### config.mk
export PLATFORM = asap7
export DESIGN_NAME = oc15_frame_acc
export DESIGN_NICKNAME = d
export VERILOG_FILES = /design/src/rtl/oc15_frame_acc.sv
export SDC_FILE = /design/constraint.sdc
export NUM_CORES = 1
export LEC_CHECK = 0
export ABC_AREA = 1
export BUFFER_PORTS_ARGS = -buffer_cell BUFx4_ASAP7_75t_R
export CORE_MARGIN = 1
export CORE_UTILIZATION = 55
export CORNER = TC
export DETAILED_ROUTE_END_ITERATION = 6
export GPL_TIMING_DRIVEN = 0
export PLACE_DENSITY_LB_ADDON = 0.15
export SLEW_MARGIN = 20
export SYNTH_ARGS = -nofsm -noshare
export SYNTH_HDL_FRONTEND = slang
export SYNTH_SLANG_ARGS = --single-unit
### constraint.sdc
# times in ps, capacitances in fF
create_clock -name clk -period 420 [get_ports clk]
set_input_delay 63 -clock clk [delete_from_list [all_inputs] [get_ports clk]]
set_output_delay 63 -clock clk [all_outputs]
set_load 5 [all_outputs]
### src/rtl/oc15_frame_acc.sv
// Frame accumulator for the 15-input ones counter.
// Collects FRAME_LEN ones-counts per frame and reports a saturated sum, the maximum and
// minimum counts, a saturation flag and an over-threshold flag. A frame result is held
// until the downstream consumer takes it, and input is stalled in the meantime.
module oc15_frame_acc #(
    parameter int unsigned FRAME_LEN = 16,
    parameter int unsigned SUM_W     = 8,
    parameter int unsigned THRESH    = 120
) (
    input  logic             clk,
    input  logic             rst_n,
    input  logic             in_valid,
    input  logic [3:0]       cnt_in,
    output logic             in_ready,
    output logic             out_valid,
    input  logic             out_ready,
    output logic [SUM_W-1:0] sum_out,
    output logic [3:0]       max_out,
    output logic [3:0]       min_out,
    output logic             sat_out,
    output logic             over_thresh,
    output logic [7:0]       frame_no
);

    // Reject out-of-range parameters at elaboration time.
    if (FRAME_LEN < 1 || FRAME_LEN > 255) begin : g_bad_frame_len
        $error("oc15_frame_acc: FRAME_LEN must be in 1..255");
    end
    if (SUM_W < 4 || SUM_W > 16) begin : g_bad_sum_w
        $error("oc15_frame_acc: SUM_W must be in 4..16");
    end

    typedef enum logic {
        StAcc  = 1'b0,
        StHold = 1'b1
    } state_t;

    localparam logic [SUM_W-1:0] SumMax  = {SUM_W{1'b1}};
    localparam logic [SUM_W-1:0] ThreshV = SUM_W'(THRESH);
    // Index of the final word of a frame; zero when FRAME_LEN is 1, so the first word
    // of such a frame is also its last.
    localparam logic [7:0]       LastIdx = 8'(FRAME_LEN - 1);

    state_t           state;
    logic [7:0]       word_idx;
    logic [SUM_W-1:0] acc_sum;
    logic [3:0]       acc_max;
    logic [3:0]       acc_min;
    logic             acc_sat;

    logic             first_word;
    logic             last_word;
    logic [SUM_W:0]   sum_wide;
    logic [SUM_W-1:0] sum_nxt;
    logic [3:0]       max_nxt;
    logic [3:0]       min_nxt;
    logic             sat_nxt;
    logic             over_nxt;

    // Handshake flags are decoded straight from the state register.
    assign in_ready  = (state == StAcc);
    assign out_valid = (state == StHold);

    // Accumulator values that would result from accepting cnt_in this cycle.
    always_comb begin
        first_word = (word_idx == 8'd0);
        last_word  = (word_idx == LastIdx);
        // One extra bit catches the carry out so the sum clips instead of wrapping.
        sum_wide   = {1'b0, acc_sum} + (SUM_W+1)'(cnt_in);
        sum_nxt    = acc_sum;
        max_nxt    = acc_max;
        min_nxt    = acc_min;
        sat_nxt    = acc_sat;
        if (first_word) begin
            sum_nxt = SUM_W'(cnt_in);
            max_nxt = cnt_in;
            min_nxt = cnt_in;
            sat_nxt = 1'b0;
        end else begin
            if (sum_wide[SUM_W]) begin
                sum_nxt = SumMax;
                sat_nxt = 1'b1;
            end else begin
                sum_nxt = sum_wide[SUM_W-1:0];
            end
            if (cnt_in > acc_max) begin
                max_nxt = cnt_in;
            end
            if (cnt_in < acc_min) begin
                min_nxt = cnt_in;
            end
        end
        over_nxt = (sum_nxt > ThreshV);
    end

    // Frame FSM, accumulators and registered frame results.
    always_ff @(posedge clk) begin
        if (!rst_n) begin
            state       <= StAcc;
            word_idx    <= 8'd0;
            acc_sum     <= '0;
            acc_max     <= 4'd0;
            acc_min     <= 4'd0;
            acc_sat     <= 1'b0;
            sum_out     <= '0;
            max_out     <= 4'd0;
            min_out     <= 4'd0;
            sat_out     <= 1'b0;
            over_thresh <= 1'b0;
            frame_no    <= 8'd0;
        end else begin
            unique case (state)
                StAcc: begin
                    if (in_valid) begin
                        acc_sum  <= sum_nxt;
                        acc_max  <= max_nxt;
                        acc_min  <= min_nxt;
                        acc_sat  <= sat_nxt;
                        word_idx <= word_idx + 8'd1;
                        if (last_word) begin
                            sum_out     <= sum_nxt;
                            max_out     <= max_nxt;
                            min_out     <= min_nxt;
                            sat_out     <= sat_nxt;
                            over_thresh <= over_nxt;
                            state       <= StHold;
                        end
                    end
                end
                StHold: begin
                    // Result registers stay frozen until the consumer takes them.
                    if (out_ready) begin
                        state    <= StAcc;
                        word_idx <= 8'd0;
                        frame_no <= frame_no + 8'd1;
                    end
                end
                default: begin
                    state <= StAcc;
                end
            endcase
        end
    end

endmodule
### asap7_excerpts/config.mk
# Some lines of asap7/config.mk
# A value set with ?= is a default, which the design's own settings replace.
export DONT_USE_CELLS          = *x1p*_ASAP7* *xp*_ASAP7*
export DONT_USE_CELLS          += SDF* ICG*
export PLACE_DENSITY ?= 0.60
export MIN_ROUTING_LAYER       ?= M2
export MIN_CLK_ROUTING_LAYER   ?= M4
export MAX_ROUTING_LAYER       ?= M7
### asap7_excerpts/tech.lef
# Some lines of asap7/lef/asap7_tech_1x_201209.lef
LAYER M2
  TYPE ROUTING ;
  DIRECTION HORIZONTAL ;
  WIDTH 0.018 ;
  PITCH 0.045 0.036 ;
END M2
LAYER M3
  TYPE ROUTING ;
  DIRECTION VERTICAL ;
  PITCH 0.036 ;
  WIDTH 0.018 ;
END M3
LAYER M4
  TYPE ROUTING ;
  DIRECTION HORIZONTAL ;
  PITCH 0.048 ;
  WIDTH 0.024 ;
END M4
LAYER M5
  TYPE ROUTING ;
  DIRECTION VERTICAL ;
  PITCH 0.048 ;
  WIDTH 0.024 ;
END M5
LAYER M6
  TYPE ROUTING ;
  DIRECTION HORIZONTAL ;
  PITCH 0.064 ;
  WIDTH 0.032 ;
END M6
LAYER M7
  TYPE ROUTING ;
  DIRECTION VERTICAL ;
  PITCH 0.064 ;
  WIDTH 0.032 ;
  TYPE ROUTING ;
  DIRECTION VERTICAL ;
END M7
# Some lines of asap7/lef/asap7sc7p5t_28_R_1x_220121a.lef
SITE asap7sc7p5t
  CLASS CORE ;
  SIZE 0.054 BY 0.270 ;
END asap7sc7p5t
### asap7_excerpts/setRC.tcl
# Some lines of asap7/setRC.tcl
# Resistance in kohm and capacitance in fF, per um of wire. Final timing uses extracted values instead.
set_layer_rc -layer M2 -resistance 4.62311E-02 -capacitance 1.84542E-01
set_layer_rc -layer M3 -resistance 3.63251E-02 -capacitance 1.53955E-01
set_layer_rc -layer M4 -resistance 2.03083E-02 -capacitance 1.89434E-01
set_layer_rc -layer M5 -resistance 1.93005E-02 -capacitance 1.71593E-01
set_layer_rc -layer M6 -resistance 1.18619E-02 -capacitance 1.76146E-01
set_layer_rc -layer M7 -resistance 1.25311E-02 -capacitance 1.47030E-01
set_wire_rc -signal -resistance 3.23151E-02 -capacitance 1.73323E-01
set_wire_rc -clock -resistance 5.13971E-02 -capacitance 1.44549E-01
### asap7_excerpts/cells.lib
/* Excerpt of the cell library that the flow read, with its values unchanged. Cells: for some kinds
   of gate, the type with the most total area after synthesis of run 1. Some cells of the worst
   setup path after synthesis of run 1 are included. Delay tables are given for some arcs of that
   path. Of an arc's conditions, only those that set its delay on the path are kept. All files have
   the units and conditions of the first. Other cells, attributes and tables are omitted. */
/* asap7/lib/NLDM/asap7sc7p5t_AO_RVT_TT_nldm_211120.lib.gz */
library (asap7sc7p5t_AO_RVT_TT_nldm_211120) {
  delay_model : table_lookup;
  capacitive_load_unit (1,ff);
  leakage_power_unit : "1pW";
  time_unit : "1ps";
  voltage_unit : "1V";
  input_threshold_pct_fall : 50;
  input_threshold_pct_rise : 50;
  nom_temperature : 25;
  nom_voltage : 0.7;
  output_threshold_pct_fall : 50;
  output_threshold_pct_rise : 50;
  slew_lower_threshold_pct_fall : 10;
  slew_lower_threshold_pct_rise : 10;
  slew_upper_threshold_pct_fall : 90;
  slew_upper_threshold_pct_rise : 90;
  operating_conditions (PVT_0P7V_25C) {
    process : 1;
    temperature : 25;
    voltage : 0.7;
  }
  lu_table_template (delay_template_7x7_x1) {
    variable_1 : input_net_transition;
    variable_2 : total_output_net_capacitance;
  }
  cell (AOI21x1_ASAP7_75t_R) {
    area : 0.11664;
    leakage_power () {
      value : 126.959;
    }
    pin (Y) {
      direction : output;
      function : "(!A1 * !B) + (!A2 * !B)";
      timing () {
        related_pin : "A2";
        timing_sense : negative_unate;
        timing_type : combinational;
        cell_rise (delay_template_7x7_x1) {
          index_1 ("5, 10, 20, 40, 80, 160, 320");
          index_2 ("0.36, 0.72, 1.44, 2.88, 5.76, 11.52, 23.04");
          values ( \
            "8.81627, 10.2534, 13.0825, 18.6841, 29.846, 52.1161, 96.6249", \
            "10.205, 11.6247, 14.4887, 20.0967, 31.2791, 53.5571, 98.0454", \
            "12.4691, 14.1163, 17.1697, 22.8172, 33.9947, 56.2696, 100.784", \
            "15.6743, 17.6764, 21.3561, 27.8388, 39.3208, 61.6117, 106.311", \
            "20.0445, 22.7222, 27.3163, 35.4464, 48.9634, 72.4076, 117.14", \
            "26.1347, 29.6034, 35.6474, 46.218, 63.007, 91.2883, 138.723", \
            "35.3782, 39.8761, 47.9934, 61.3944, 83.2175, 118.549, 175.997" \
          );
        }
      }
    }
    pin (A1) {
      direction : input;
      capacitance : 1.11252;
    }
    pin (A2) {
      direction : input;
      capacitance : 0.963289;
    }
    pin (B) {
      direction : input;
      capacitance : 1.13437;
    }
  }
}
/* asap7/lib/NLDM/asap7sc7p5t_INVBUF_RVT_TT_nldm_220122.lib.gz */
library (asap7sc7p5t_INVBUF_RVT_TT_nldm_211120) {
  lu_table_template (delay_template_7x7_x1) {
    variable_1 : input_net_transition;
    variable_2 : total_output_net_capacitance;
  }
  cell (BUFx2_ASAP7_75t_R) {
    area : 0.0729;
    pin (Y) {
      direction : output;
      function : "A";
      timing () {
        related_pin : "A";
        timing_sense : positive_unate;
        timing_type : combinational;
        cell_rise (delay_template_7x7_x1) {
          index_1 ("5, 10, 20, 40, 80, 160, 320");
          index_2 ("1.44, 2.88, 5.76, 11.52, 23.04, 46.08, 92.16");
          values ( \
            "17.1391, 20.4947, 26.5415, 38.1179, 60.9729, 106.576, 197.685", \
            "18.9382, 22.2233, 28.3809, 39.8884, 62.7182, 108.327, 199.436", \
            "22.2077, 25.515, 31.5351, 43.0399, 65.9169, 111.526, 202.637", \
            "27.6291, 31.04, 37.1229, 48.6769, 71.4952, 117.088, 208.215", \
            "34.9755, 38.488, 44.615, 56.2311, 79.1033, 124.755, 215.846", \
            "44.65, 48.4698, 54.6971, 66.3408, 89.2373, 135.164, 226.117", \
            "56.8816, 61.3067, 67.9985, 79.7046, 102.412, 148.057, 239.265" \
          );
        }
      }
    }
    pin (A) {
      direction : input;
      capacitance : 0.534279;
    }
  }
  cell (INVx1_ASAP7_75t_R) {
    area : 0.04374;
    leakage_power () {
      value : 51.1588;
    }
    pin (Y) {
      direction : output;
      function : "!A";
    }
    pin (A) {
      direction : input;
      capacitance : 0.619928;
    }
  }
}
/* asap7/lib/NLDM/asap7sc7p5t_SEQ_RVT_TT_nldm_220123.lib */
library (asap7sc7p5t_SEQ_RVT_TT_nldm_220123) {
  cell (DFFHQNx1_ASAP7_75t_R) {
    area : 0.2916;
    leakage_power () {
      value : 229.737;
    }
    pin (QN) {
      direction : output;
      function : "IQN";
    }
    pin (CLK) {
      direction : input;
      capacitance : 0.474736;
    }
    pin (D) {
      direction : input;
      capacitance : 0.558822;
    }
    ff (IQN,IQNN) {
      clocked_on : "CLK";
      next_state : "!D";
    }
  }
}
/* asap7/lib/NLDM/asap7sc7p5t_SIMPLE_RVT_TT_nldm_211120.lib.gz */
library (asap7sc7p5t_SIMPLE_RVT_TT_nldm_211120) {
  lu_table_template (delay_template_7x7_x1) {
    variable_1 : input_net_transition;
    variable_2 : total_output_net_capacitance;
  }
  cell (FAx1_ASAP7_75t_R) {
    area : 0.20412;
    pin (CON) {
      direction : output;
      function : "(!A * !B) + (!A * !CI) + (!B * !CI)";
      timing () {
        related_pin : "A";
        timing_sense : negative_unate;
        timing_type : combinational;
        when : "(B * !CI)";
        cell_rise (delay_template_7x7_x1) {
          index_1 ("5, 10, 20, 40, 80, 160, 320");
          index_2 ("0.72, 1.44, 2.88, 5.76, 11.52, 23.04, 46.08");
          values ( \
            "19.4293, 25.1288, 36.4655, 59.0284, 104.088, 194.151, 374.189", \
            "21.0477, 26.8016, 38.1244, 60.7281, 105.803, 195.86, 375.887", \
            "23.9436, 29.6903, 41.0582, 63.6835, 108.712, 198.79, 378.818", \
            "29.1153, 35.0914, 46.5197, 69.115, 114.216, 204.349, 384.382", \
            "36.5732, 43.8283, 56.6794, 79.5396, 124.83, 215.014, 395.104", \
            "46.9623, 56.0466, 71.9696, 99.0218, 146.441, 236.38, 416.66", \
            "61.0116, 73.0329, 93.7554, 127.577, 184.178, 279.716, 459.814" \
          );
        }
      }
    }
    pin (SN) {
      direction : output;
      function : "(A * B * !CI) + (A * !B * CI) + (!A * B * CI) + (!A * !B * !CI)";
    }
    pin (A) {
      direction : input;
      capacitance : 1.82696;
    }
    pin (B) {
      direction : input;
      capacitance : 1.99671;
    }
    pin (CI) {
      direction : input;
      capacitance : 1.49446;
    }
  }
  cell (NAND2x1_ASAP7_75t_R) {
    area : 0.08748;
    leakage_power () {
      value : 91.2355;
    }
    pin (Y) {
      direction : output;
      function : "(!A) + (!B)";
    }
    pin (A) {
      direction : input;
      capacitance : 0.990183;
    }
    pin (B) {
      direction : input;
      capacitance : 0.990331;
    }
  }
  cell (NOR2x1_ASAP7_75t_R) {
    area : 0.08748;
    leakage_power () {
      value : 82.0628;
    }
    pin (Y) {
      direction : output;
      function : "(!A * !B)";
    }
    pin (A) {
      direction : input;
      capacitance : 1.00136;
    }
    pin (B) {
      direction : input;
      capacitance : 1.01718;
    }
  }
}
* After elaboration in Yosys (flattened, before gate mapping) *
Index checks and enable logic that the tools add are counted.

storage, ports and cells
  flip-flop bits (word level) = 52
  input bits = 8
  output and inout bits = 28
  logic and storage cells = 42

operators by class
  add/subtract/negate cells = 3
  order comparisons = 3
  eq/ne operators = 3
  muxes and demuxes = 15
  bitwise operators = 1
  reductions and logical operators = 5

operators by type and width
  kind                 number
  $mux 8               4
  $add 8x1->8 const B  2
  $mux 4               4
  $pmux 8 s2           1
  $add 8x4->9          1
  $eq 8x4->1 const B   1
  $gt 8x7->1 const B   1
  $logic_not 8->1      1
  $reduce_and 2->1     3
  $mux 1               5
  $gt 4x4->1           1
  $lt 4x4->1           1
  $ne 2x2->1 const B   2
  $reduce_and 3->1     1
  $pmux 1 s2           1
  $not 1->1            1

* Longest topological paths before layout *
Gate-level depths: netlist of run 1.

  word-level depth = 4
  depth in mapped cells = 12
  mapped depth without buffers = 12

* Least setup slack after synthesis of run 1 *
No wires, ideal clock.

  path kind = input to register
  start point = in cnt_in[1]
  end point = reg over_thresh
  library setup time = 20.6 ps
  data arrival time = 302.5 ps
  required time = 399.4 ps
  slack = 96.9 ps
  stages = 11
  buffers on the path = 1
  path through = BUFx2 -> INVx4 -> FAx1 -> OAI21x1 -> AOI21x1 -> NAND2x2 -> NOR2x2 -> NOR2x2 -> NAND2x1 -> NAND3x1 -> AOI21x1

between the ends
  cells in the longest elaborated chain, start to end = 4

RTL lines
  what                  RTL line  text
  from (decl)           13        input logic [3:0] cnt_in,
  $add 8x4->9           69        sum_wide = {1'b0, acc_sum} + (SUM_W+1)'(cnt_in);
  $mux 8                80        if (sum_wide[SUM_W]) begin
  $mux 8 *              74        if (first_word) begin
  $gt 8x7->1 *          93        over_nxt = (sum_nxt > ThreshV);
  to (signal assigned)  125       over_thresh <= over_nxt;
  to (decl)             21        output logic over_thresh,

Mark *: on every way between the ends. The rest lies on a longest branch, timed or not.
A chain may end at the register's enable or synchronous reset.

* Worst setup path in the final report of run 1 *
  start point = reg acc_sum[0]
  end point = reg over_thresh

between the ends
  cells in the longest elaborated chain, start to end = 4

RTL lines
  what                    RTL line  text
  from (decl)             46        logic [SUM_W-1:0] acc_sum;
  from (signal assigned)  115       acc_sum <= sum_nxt;
  $add 8x4->9             69
  $mux 8                  80
  $mux 8                  74
  $gt 8x7->1              93

No other way between the ends.

* Use of the excerpt's cells after synthesis of run 1 *
cells by type
  cell type         number  total area (um^2)
  DFFHQNx1          52      15.163
  AOI21x1           38      4.432
  INVx1             62      2.712
  NAND2x1           23      2.012
  NOR2x1            23      2.012
  BUFx2             9       0.656
  FAx1              1       0.204
  other types (30)  151     16.359
  total             359     43.550

* Slew, load and delay along the worst setup path after synthesis of run 1 *
No wires, ideal clock.

launch
  path kind = input to register
  input arrival = 63.0 ps

arc by arc
  cell type  timing arc  edges         input slew (ps)  output load (fF)  cell delay (ps)  output arrival (ps)
  BUFx2      A -> Y      rise -> rise  0.0              6.26              25.7             88.7
  INVx4      A -> Y      rise -> fall  31.1             8.24              18.1             106.8
  FAx1       A -> CON    fall -> rise  20.7             2.84              40.9             147.8
  OAI21x1    B -> Y      rise -> fall  72.9             0.96              21.3             169.1
  AOI21x1    A2 -> Y     fall -> rise  23.9             4.32              29.4             198.5
  NAND2x2    B -> Y      rise -> fall  44.9             5.71              24.1             222.6
  NOR2x2     B -> Y      fall -> rise  29.0             3.79              20.1             242.7
  NOR2x2     A -> Y      rise -> fall  25.6             2.88              18.0             260.6
  NAND2x1    A -> Y      fall -> rise  18.7             1.21              17.3             278.0
  NAND3x1    C -> Y      rise -> fall  19.3             0.96              12.5             290.5
  AOI21x1    A2 -> Y     fall -> rise  14.3             0.56              12.0             302.5

end of the path
  data arrival time = 302.5 ps
  required time = 399.4 ps
  slack = 96.9 ps

==> results of run 1 <==
-- cells by family (layout without fill, tap and decap cells) --
kind of cell / after synthesis / after routing / synth area share (%)
buffers and inverters: 83 / 123 / 10.91
XOR/XNOR: 2 / 2 / 0.7365
AND/OR/NAND/NOR: 85 / 85 / 19.69
flip-flops: 52 / 52 / 34.82
adder cells (fa/ha/maj): 1 / 1 / 0.4687
AO/OA/AOI/OAI: 136 / 136 / 33.38
-- tightest hold or removal path, stage by stage --
cell	delay, ps
BUFx6f	16
AO21x1	20
OA21x2	23
-- metrics by stage --
stage	hold WS (ps)	cell area [µm²]	instances	total power, µW	setup WS, ps
2_1_floorplan	56.57	43.55	359	213.6	96.89
3_3_place_gp	59.32	48.68	455	220.6	68.22
3_5_place_dp	58.83	48.68	455	221.0	68.30
4_1_cts	41.75	49.35	463	283.5	77.34
5_1_grt	40.87	49.35	463	291.4	61.40
6_report	42.85	49.35	463	282.9	76.81
-- area by class of cell --
cell class,count,area (µm²)
well taps,64,1.866
repair buffers,32,3.266
clock inverters,1,0.07290
multi-input cells,224,23.63
fillers,438,27.16
inverters,68,3.164
clock buffers,7,0.5978
plain buffers,15,1.589
flip-flops and latches,52,15.16
-- power by group through the flow --
stage,registers [µW],clock network (µW),logic (µW)
after CTS,155,69.0,59.8
final,155,68.4,59.8
after floorplan,161,0,52.7
after detailed placement,161,0,59.7
after global routing,155,73.7,62.6
after global placement,161,0,59.2
-- state kept, by name, summed over array words and instances (netlist names), 4 cells and up --
register	cells
acc_max	4
min_out	4
sum_out	8
word_idx	8
acc_min	4
max_out	4
acc_sum	8
frame_no	8
-- metal layers --
| metal | routed length, µm | vias up | part of all wire (%) | global-route usage [%] |
|---|---|---|---|---|
| M1 | - | 1245 | - | - |
| M2 | 310 | 1630 | 40 | 18.77 |
| M3 | 384 | 149 | 50 | 16.74 |
| M4 | 50 | 28 | 6.5 | 2.006 |
| M5 | 22 | 0 | 2.9 | 2.326 |
| M6 | 0 | 0 | 0 | 0 |
| M7 | 0 | - | 0 | 0 |
-- worst paths after layout --
kind / cells past startpoint / end
worst max-delay path: 11 / over_thresh$_SDFFE_PN0P_
worst min-delay path: 3 / acc_max[3]$_SDFFE_PN0P_
worst max register to register: 11 / over_thresh$_SDFFE_PN0P_
worst min register to register: 1 / sum_out[7]$_SDFFE_PN0P_
-- synthesized netlist by cell type --
master / count
AND2x2: 9
AND2x4: 2
AND3x1: 8
AND3x2: 2
AND3x4: 1
AND4x1: 1
AND4x2: 2
AO21x1: 49
AO21x2: 1
AO221x1: 1
AO22x1: 1
AO32x1: 2
AOI211x1: 1
AOI21x1: 38
AOI22x1: 5
BUFx12f: 1
BUFx2: 9
BUFx3: 1
BUFx6f: 4
DFFHQNx1: 52
FAx1: 1
INVx1: 62
INVx2: 3
INVx3: 1
INVx4: 1
INVx6: 1
NAND2x1: 23
NAND2x2: 6
NAND3x1: 3
NOR2x1: 23
NOR2x2: 4
OA211x2: 2
OA21x2: 17
OAI21x1: 15
OAI22x1: 4
OR3x1: 1
XOR2x2: 2
==> implementation parameters, run 1 <==
Parameter                              Value

Outcome
  Outcome    finished, final reports clean

Timing
  Number of slew-limit violations in the final report    0
  Accumulated negative setup slack    0 ps
  Setup Skew    between 5 and 6 ps
  Final Hold Violating Endpoints    0
  Min cycle time layout    343.2 ps
  Fmax    2914 MHz
  Unrepaired setup endpoints after global routing    no
  Final Cycle Share    81.71%
  Headroom to the max-slew limit    about 75%
  Transition time at the pin with the least slew margin    ~80 ps
  Final setup violation count    0

Pwr
  Sw Share    between 30% and 40%
  Net load switching power    88.61 µW
  Leakage power    0.04604 µW
  Clock group share of total power    about a quarter
  Power share of the sequential group    roughly 55%
  Power Dens Cells    between 5000 and 6000 mW/mm²
  Portion of total power attributed to combinational logic    21.1%
  Peak ir drop on the vdd network    roughly 0.0016 V
  Internal portion of total power    194.3 µW

Die
  Chip height    10.90 µm
  Effective utilization at floorplan    between 50% and 60%
  Cell row count    32
  Standard cell core area    around 77 µm²
  Full die area    118.8 µm²
  Number of top-level pins    36
  DIE WIDTH    between 10 and 15 µm

Setup path
  Req. time, crit path    467 ps
  Capturing element type of the critical path    flip-flop
  Longest individual stage delay on the worst path    75 ps
  Startpoint types    flip-flop
  Cell with the biggest individual delay on the critical path    DFFHQNx1
  Critical path origin    acc_sum[0]$_SDFFE_PN0P_
  Maximum net fanout on the critical path    5
  Count of buffer and inverter cells on the critical path    1
  R2R Path Start    acc_sum[0]$_SDFFE_PN0P_
  Data arrival time of the worst path    390 ps
  Critical path class    reg2reg
  Setup slack on the worst flop-to-flop path    77 ps
  Kind of cell adding the most delay to the critical path    simple AND/OR/NAND/NOR gates
  Crit path cell chain    INVx1, NAND2x1, FAx1, OAI21x1, AOI21x1, NAND2x2, NOR2x2, NOR2x2, NAND2x1, NAND3x1, AOI21x1

Yosys
  Cell area after technology mapping    43.55 µm²
  Synth Register Bits    52
  Count of warnings emitted by yosys    1
  Yosys top cell by area    DFFHQNx1
  Number of distinct library cells after synthesis    37
  Sequential-to-total area share from yosys stat    34.82%
  Post-synth top area share    34.82%
  Number of nets produced by synthesis    368
  Avg Cell Area, Syn    around 0.12 µm²
  Ranking of synthesized cells by area    DFFHQNx1, AOI21x1, AO21x1
  Cell count after synthesis    359

Placed design
  IO Port Bufs    32
  Hpwl dp    599 µm
  RD Place Congestion    0.5604

Drt
  Avg Vias per Cell    ~6.6
  Remaining number of nets flagged by the antenna check after routing    0
  DRT Pass-1 Iters    2
  Wirelength, routed    766 µm
  Count of routing violations after the opening detailed-route iteration    40
  Via count    roughly 3100
  Post-detailed-route DRC marker count    0
  Average routed wire per standard cell    1.654 µm

Worst hold path
  Worst min path class    in2reg
  Launch point of the worst hold path    cnt_in[3]

Run
  Number of max-cap violations    0

Global route
  Overall fraction of global-route tracks in use    8.235%
  Wire length of the first global-routing pass    1311 µm
  Grt total ovfl    0
  Pin count of the biggest net entering global routing    16
  Vias in the first global route    around 3000

Clock tree
  Clock root buffer    BUFx2
  Clock tree from TritonCTS    built
  Count of instances resized after the clock tree is built    0
  Clock H-tree levels    2
  Deepest clock path buffer count    2
  CTS Buf Count    5
  Number of buffers added to fix hold violations after cts    0
  Post-CTS Setup Inserts    0
  Clock transition at the registers of the reported paths    ~46 ps
  Clock insertion delay at the later pin of the skew report    58 ps
  Clock sink total    52

Layout
  Share of post-route cells with drive strength above 1    27.32%
  Most used cells in the layout excluding fill and tap cells    INVx1, DFFHQNx1, AO21x1, AOI21x1, BUFx4
  Area Growth Syn to Fin    13.33%
  Total inserted antenna cells    0
  Utilization of the core after routing    roughly 65%
  Most common cell after layout, fill and taps aside    INVx1
  Final layout net count    407
(Power assumes the default switching activity.)
==> run 2: changes to the inputs <==
Clock period 420 ps to 350 ps, I/O delays scaled along.
==> run 2 against run 1 <==
Net effect:
- flip-flop and latch count unchanged
- non-clock buffer count up 5
- cell area up 0.89%
- highest routed layer unchanged
==> implementation parameters, run 2 (synthesized netlist as in run 1, its figures left out) <==
Parameter                              Value

Layout
  Utilization of the core after routing    65.07%
  Share of post-route cells with drive strength above 1    28.22%
  Total area of multi-input combinational cells    approximately 24 µm²
  Most common cell after layout, fill and taps aside    INVx1
  Total inserted antenna cells    0
  Non-filler cells, final    468
  Final layout net count    412
  Most used cells in the layout excluding fill and tap cells    INVx1, DFFHQNx1, AO21x1, AOI21x1, BUFx4
  Sequential cell area in the final layout    15.16 µm²
  Total of fill cells in the finished design    about 440
  Area Growth Syn to Fin    14.33%

Timing
  Unrepaired setup endpoints after global routing    no
  Fmax    3023 MHz
  Accumulated negative setup slack    0 ps
  Setup Skew    6.136 ps
  Final setup violation count    0
  Min cycle time layout    330.8 ps
  Transition time at the pin with the least slew margin    77.27 ps
  Headroom to the max-slew limit    75.85%
  Final Hold Violating Endpoints    0
  Final Cycle Share    94.53%
  Number of slew-limit violations in the final report    0

Global route
  Wire length of the first global-routing pass    approximately 1300 µm
  Vias in the first global route    about 2900
  Pin count of the biggest net entering global routing    16
  Grt total ovfl    0
  Overall fraction of global-route tracks in use    8.235%

Die
  Cell row count    32
  Full die area    approximately 120 µm²
  DIE WIDTH    about 11 µm
  Chip height    10.90 µm
  Effective utilization at floorplan    around 57%
  Standard cell core area    76.52 µm²
  Number of top-level pins    36

Drt
  Count of routing violations after the opening detailed-route iteration    52
  Post-detailed-route DRC marker count    0
  Remaining number of nets flagged by the antenna check after routing    0
  Routed length on M3    386 µm
  Wirelength, routed    774 µm
  Avg Vias per Cell    about 6.6
  DRT M2 WL    309 µm
  Via count    between 3000 and 4000
  M4 wire len    around 55 µm
  DRT Pass-1 Iters    2
  Highest layer used for signal routing    M5
  Average routed wire per standard cell    1.654 µm

Placed design
  Total instance count after detailed placement    455
  RD Place Congestion    0.5604
  Hpwl dp    about 600 µm
  IO Port Bufs    32

Setup path
  Setup slack on the worst flop-to-flop path    19 ps
  Startpoint types    flip-flop
  Critical R2R Capture    over_thresh$_SDFFE_PN0P_
  Depth of the worst register-to-register path    11
  Data arrival time of the worst path    approximately 380 ps
  Req. time, crit path    between 300 and 400 ps
  Capturing element type of the critical path    flip-flop
  Maximum net fanout on the critical path    5
  R2R Path Start    acc_sum[0]$_SDFFE_PN0P_
  Critical path class    reg2reg

Clock tree
  Deepest clock path buffer count    2
  Clock sink total    52
  Count of instances resized after the clock tree is built    0
  Clock tree from TritonCTS    built
  Clock H-tree levels    2
  Clock transition at the registers of the reported paths    between 40 and 50 ps
  Clock root buffer    BUFx2
  Clock insertion delay at the later pin of the skew report    59 ps
  CTS Buf Count    5

Pwr
  Leakage power    between 0.04 and 0.05 µW
  Power Dens Cells    6873 mW/mm²
  Peak ir drop on the vdd network    0.001880 V

Worst hold path
  Hold Path Sink    acc_max[3]$_SDFFE_PN0P_
  WHS Path Cells    3
  Launch point of the worst hold path    cnt_in[3]
  Worst min path class    in2reg

Outcome
  Outcome    finished, final reports clean

Run
  Number of max-cap violations    0
-- run 2: cell types whose count changed in the layout (fill, tap and decap cells not counted), sizes merged --
cell,change
BUF,+5
-- run 2: worst max path at each step --
stage	start	to	slack [ps]	cells past startpoint
after floorplan	cnt_in[1]	over_thresh$_SDFFE_PN0P_	37	11
after detailed placement	cnt_in[1]	over_thresh$_SDFFE_PN0P_	9	11
after global routing	acc_sum[0]$_SDFFE_PN0P_	over_thresh$_SDFFE_PN0P_	4	11
after global placement	cnt_in[1]	over_thresh$_SDFFE_PN0P_	9	11
after CTS	acc_sum[0]$_SDFFE_PN0P_	over_thresh$_SDFFE_PN0P_	7	11
final	acc_sum[0]$_SDFFE_PN0P_	over_thresh$_SDFFE_PN0P_	19	11
-- run 2: layer usage --
metal / vias to the layer above / track usage (%)
M1: 1255 / -
M2: 1628 / 18.77
M3: 162 / 16.74
M4: 28 / 2.006
M5: 0 / 2.326
M6: 0 / 0
M7: - / 0
-- run 2: where the power goes --
group | total (µW) | internal, µW | switching, µW | leakage (µW)
clock network | 82.5 | 26.2 | 56.2 | 0.000691
logic | 74.2 | 29.0 | 45.1 | 0.0345
registers | 186 | 180 | 5.89 | 0.0115
-- run 2: critical path, cell delays in order, from the launching register on --
cell,delay (ps)
DFFHQNx1,72
INVx1,25
NAND2x1,17
FAx1,41
OAI21x1,23
AOI21x1,27
NAND2x2,25
NOR2x2,21
NOR2x2,20
NAND2x1,19
NAND3x1,14
AOI21x1,13
-- run 2: final cells by class --
class,instances,area share [%]
multi-input combinational,224,47.47
sequential,52,30.45
timing repair buffer,37,7.438
inverter,68,6.354
tap,64,3.748
buffer,15,3.192
clock buffer,7,1.201
clock inverter,1,0.1464
-- run 2: through the flow --
step                instance area [µm²]  hold WS, ps  setup WS (ps)  power [µW]
floorplan                         43.55        56.57          37.39       256.3
global placement                  48.68        59.32          8.720       264.7
detailed placement                48.68        58.83          8.797       265.2
CTS                               49.35        31.25          7.341       340.2
global route                      49.79        30.37          3.514       351.9
finish                            49.79        32.42          19.16       342.2
-- run 2: what timing repair did --
action / in CTS / in global routing
setup buffers: 0 / 5
setup endpoints to repair: 0 / 3
hold buffers: 0 / 0
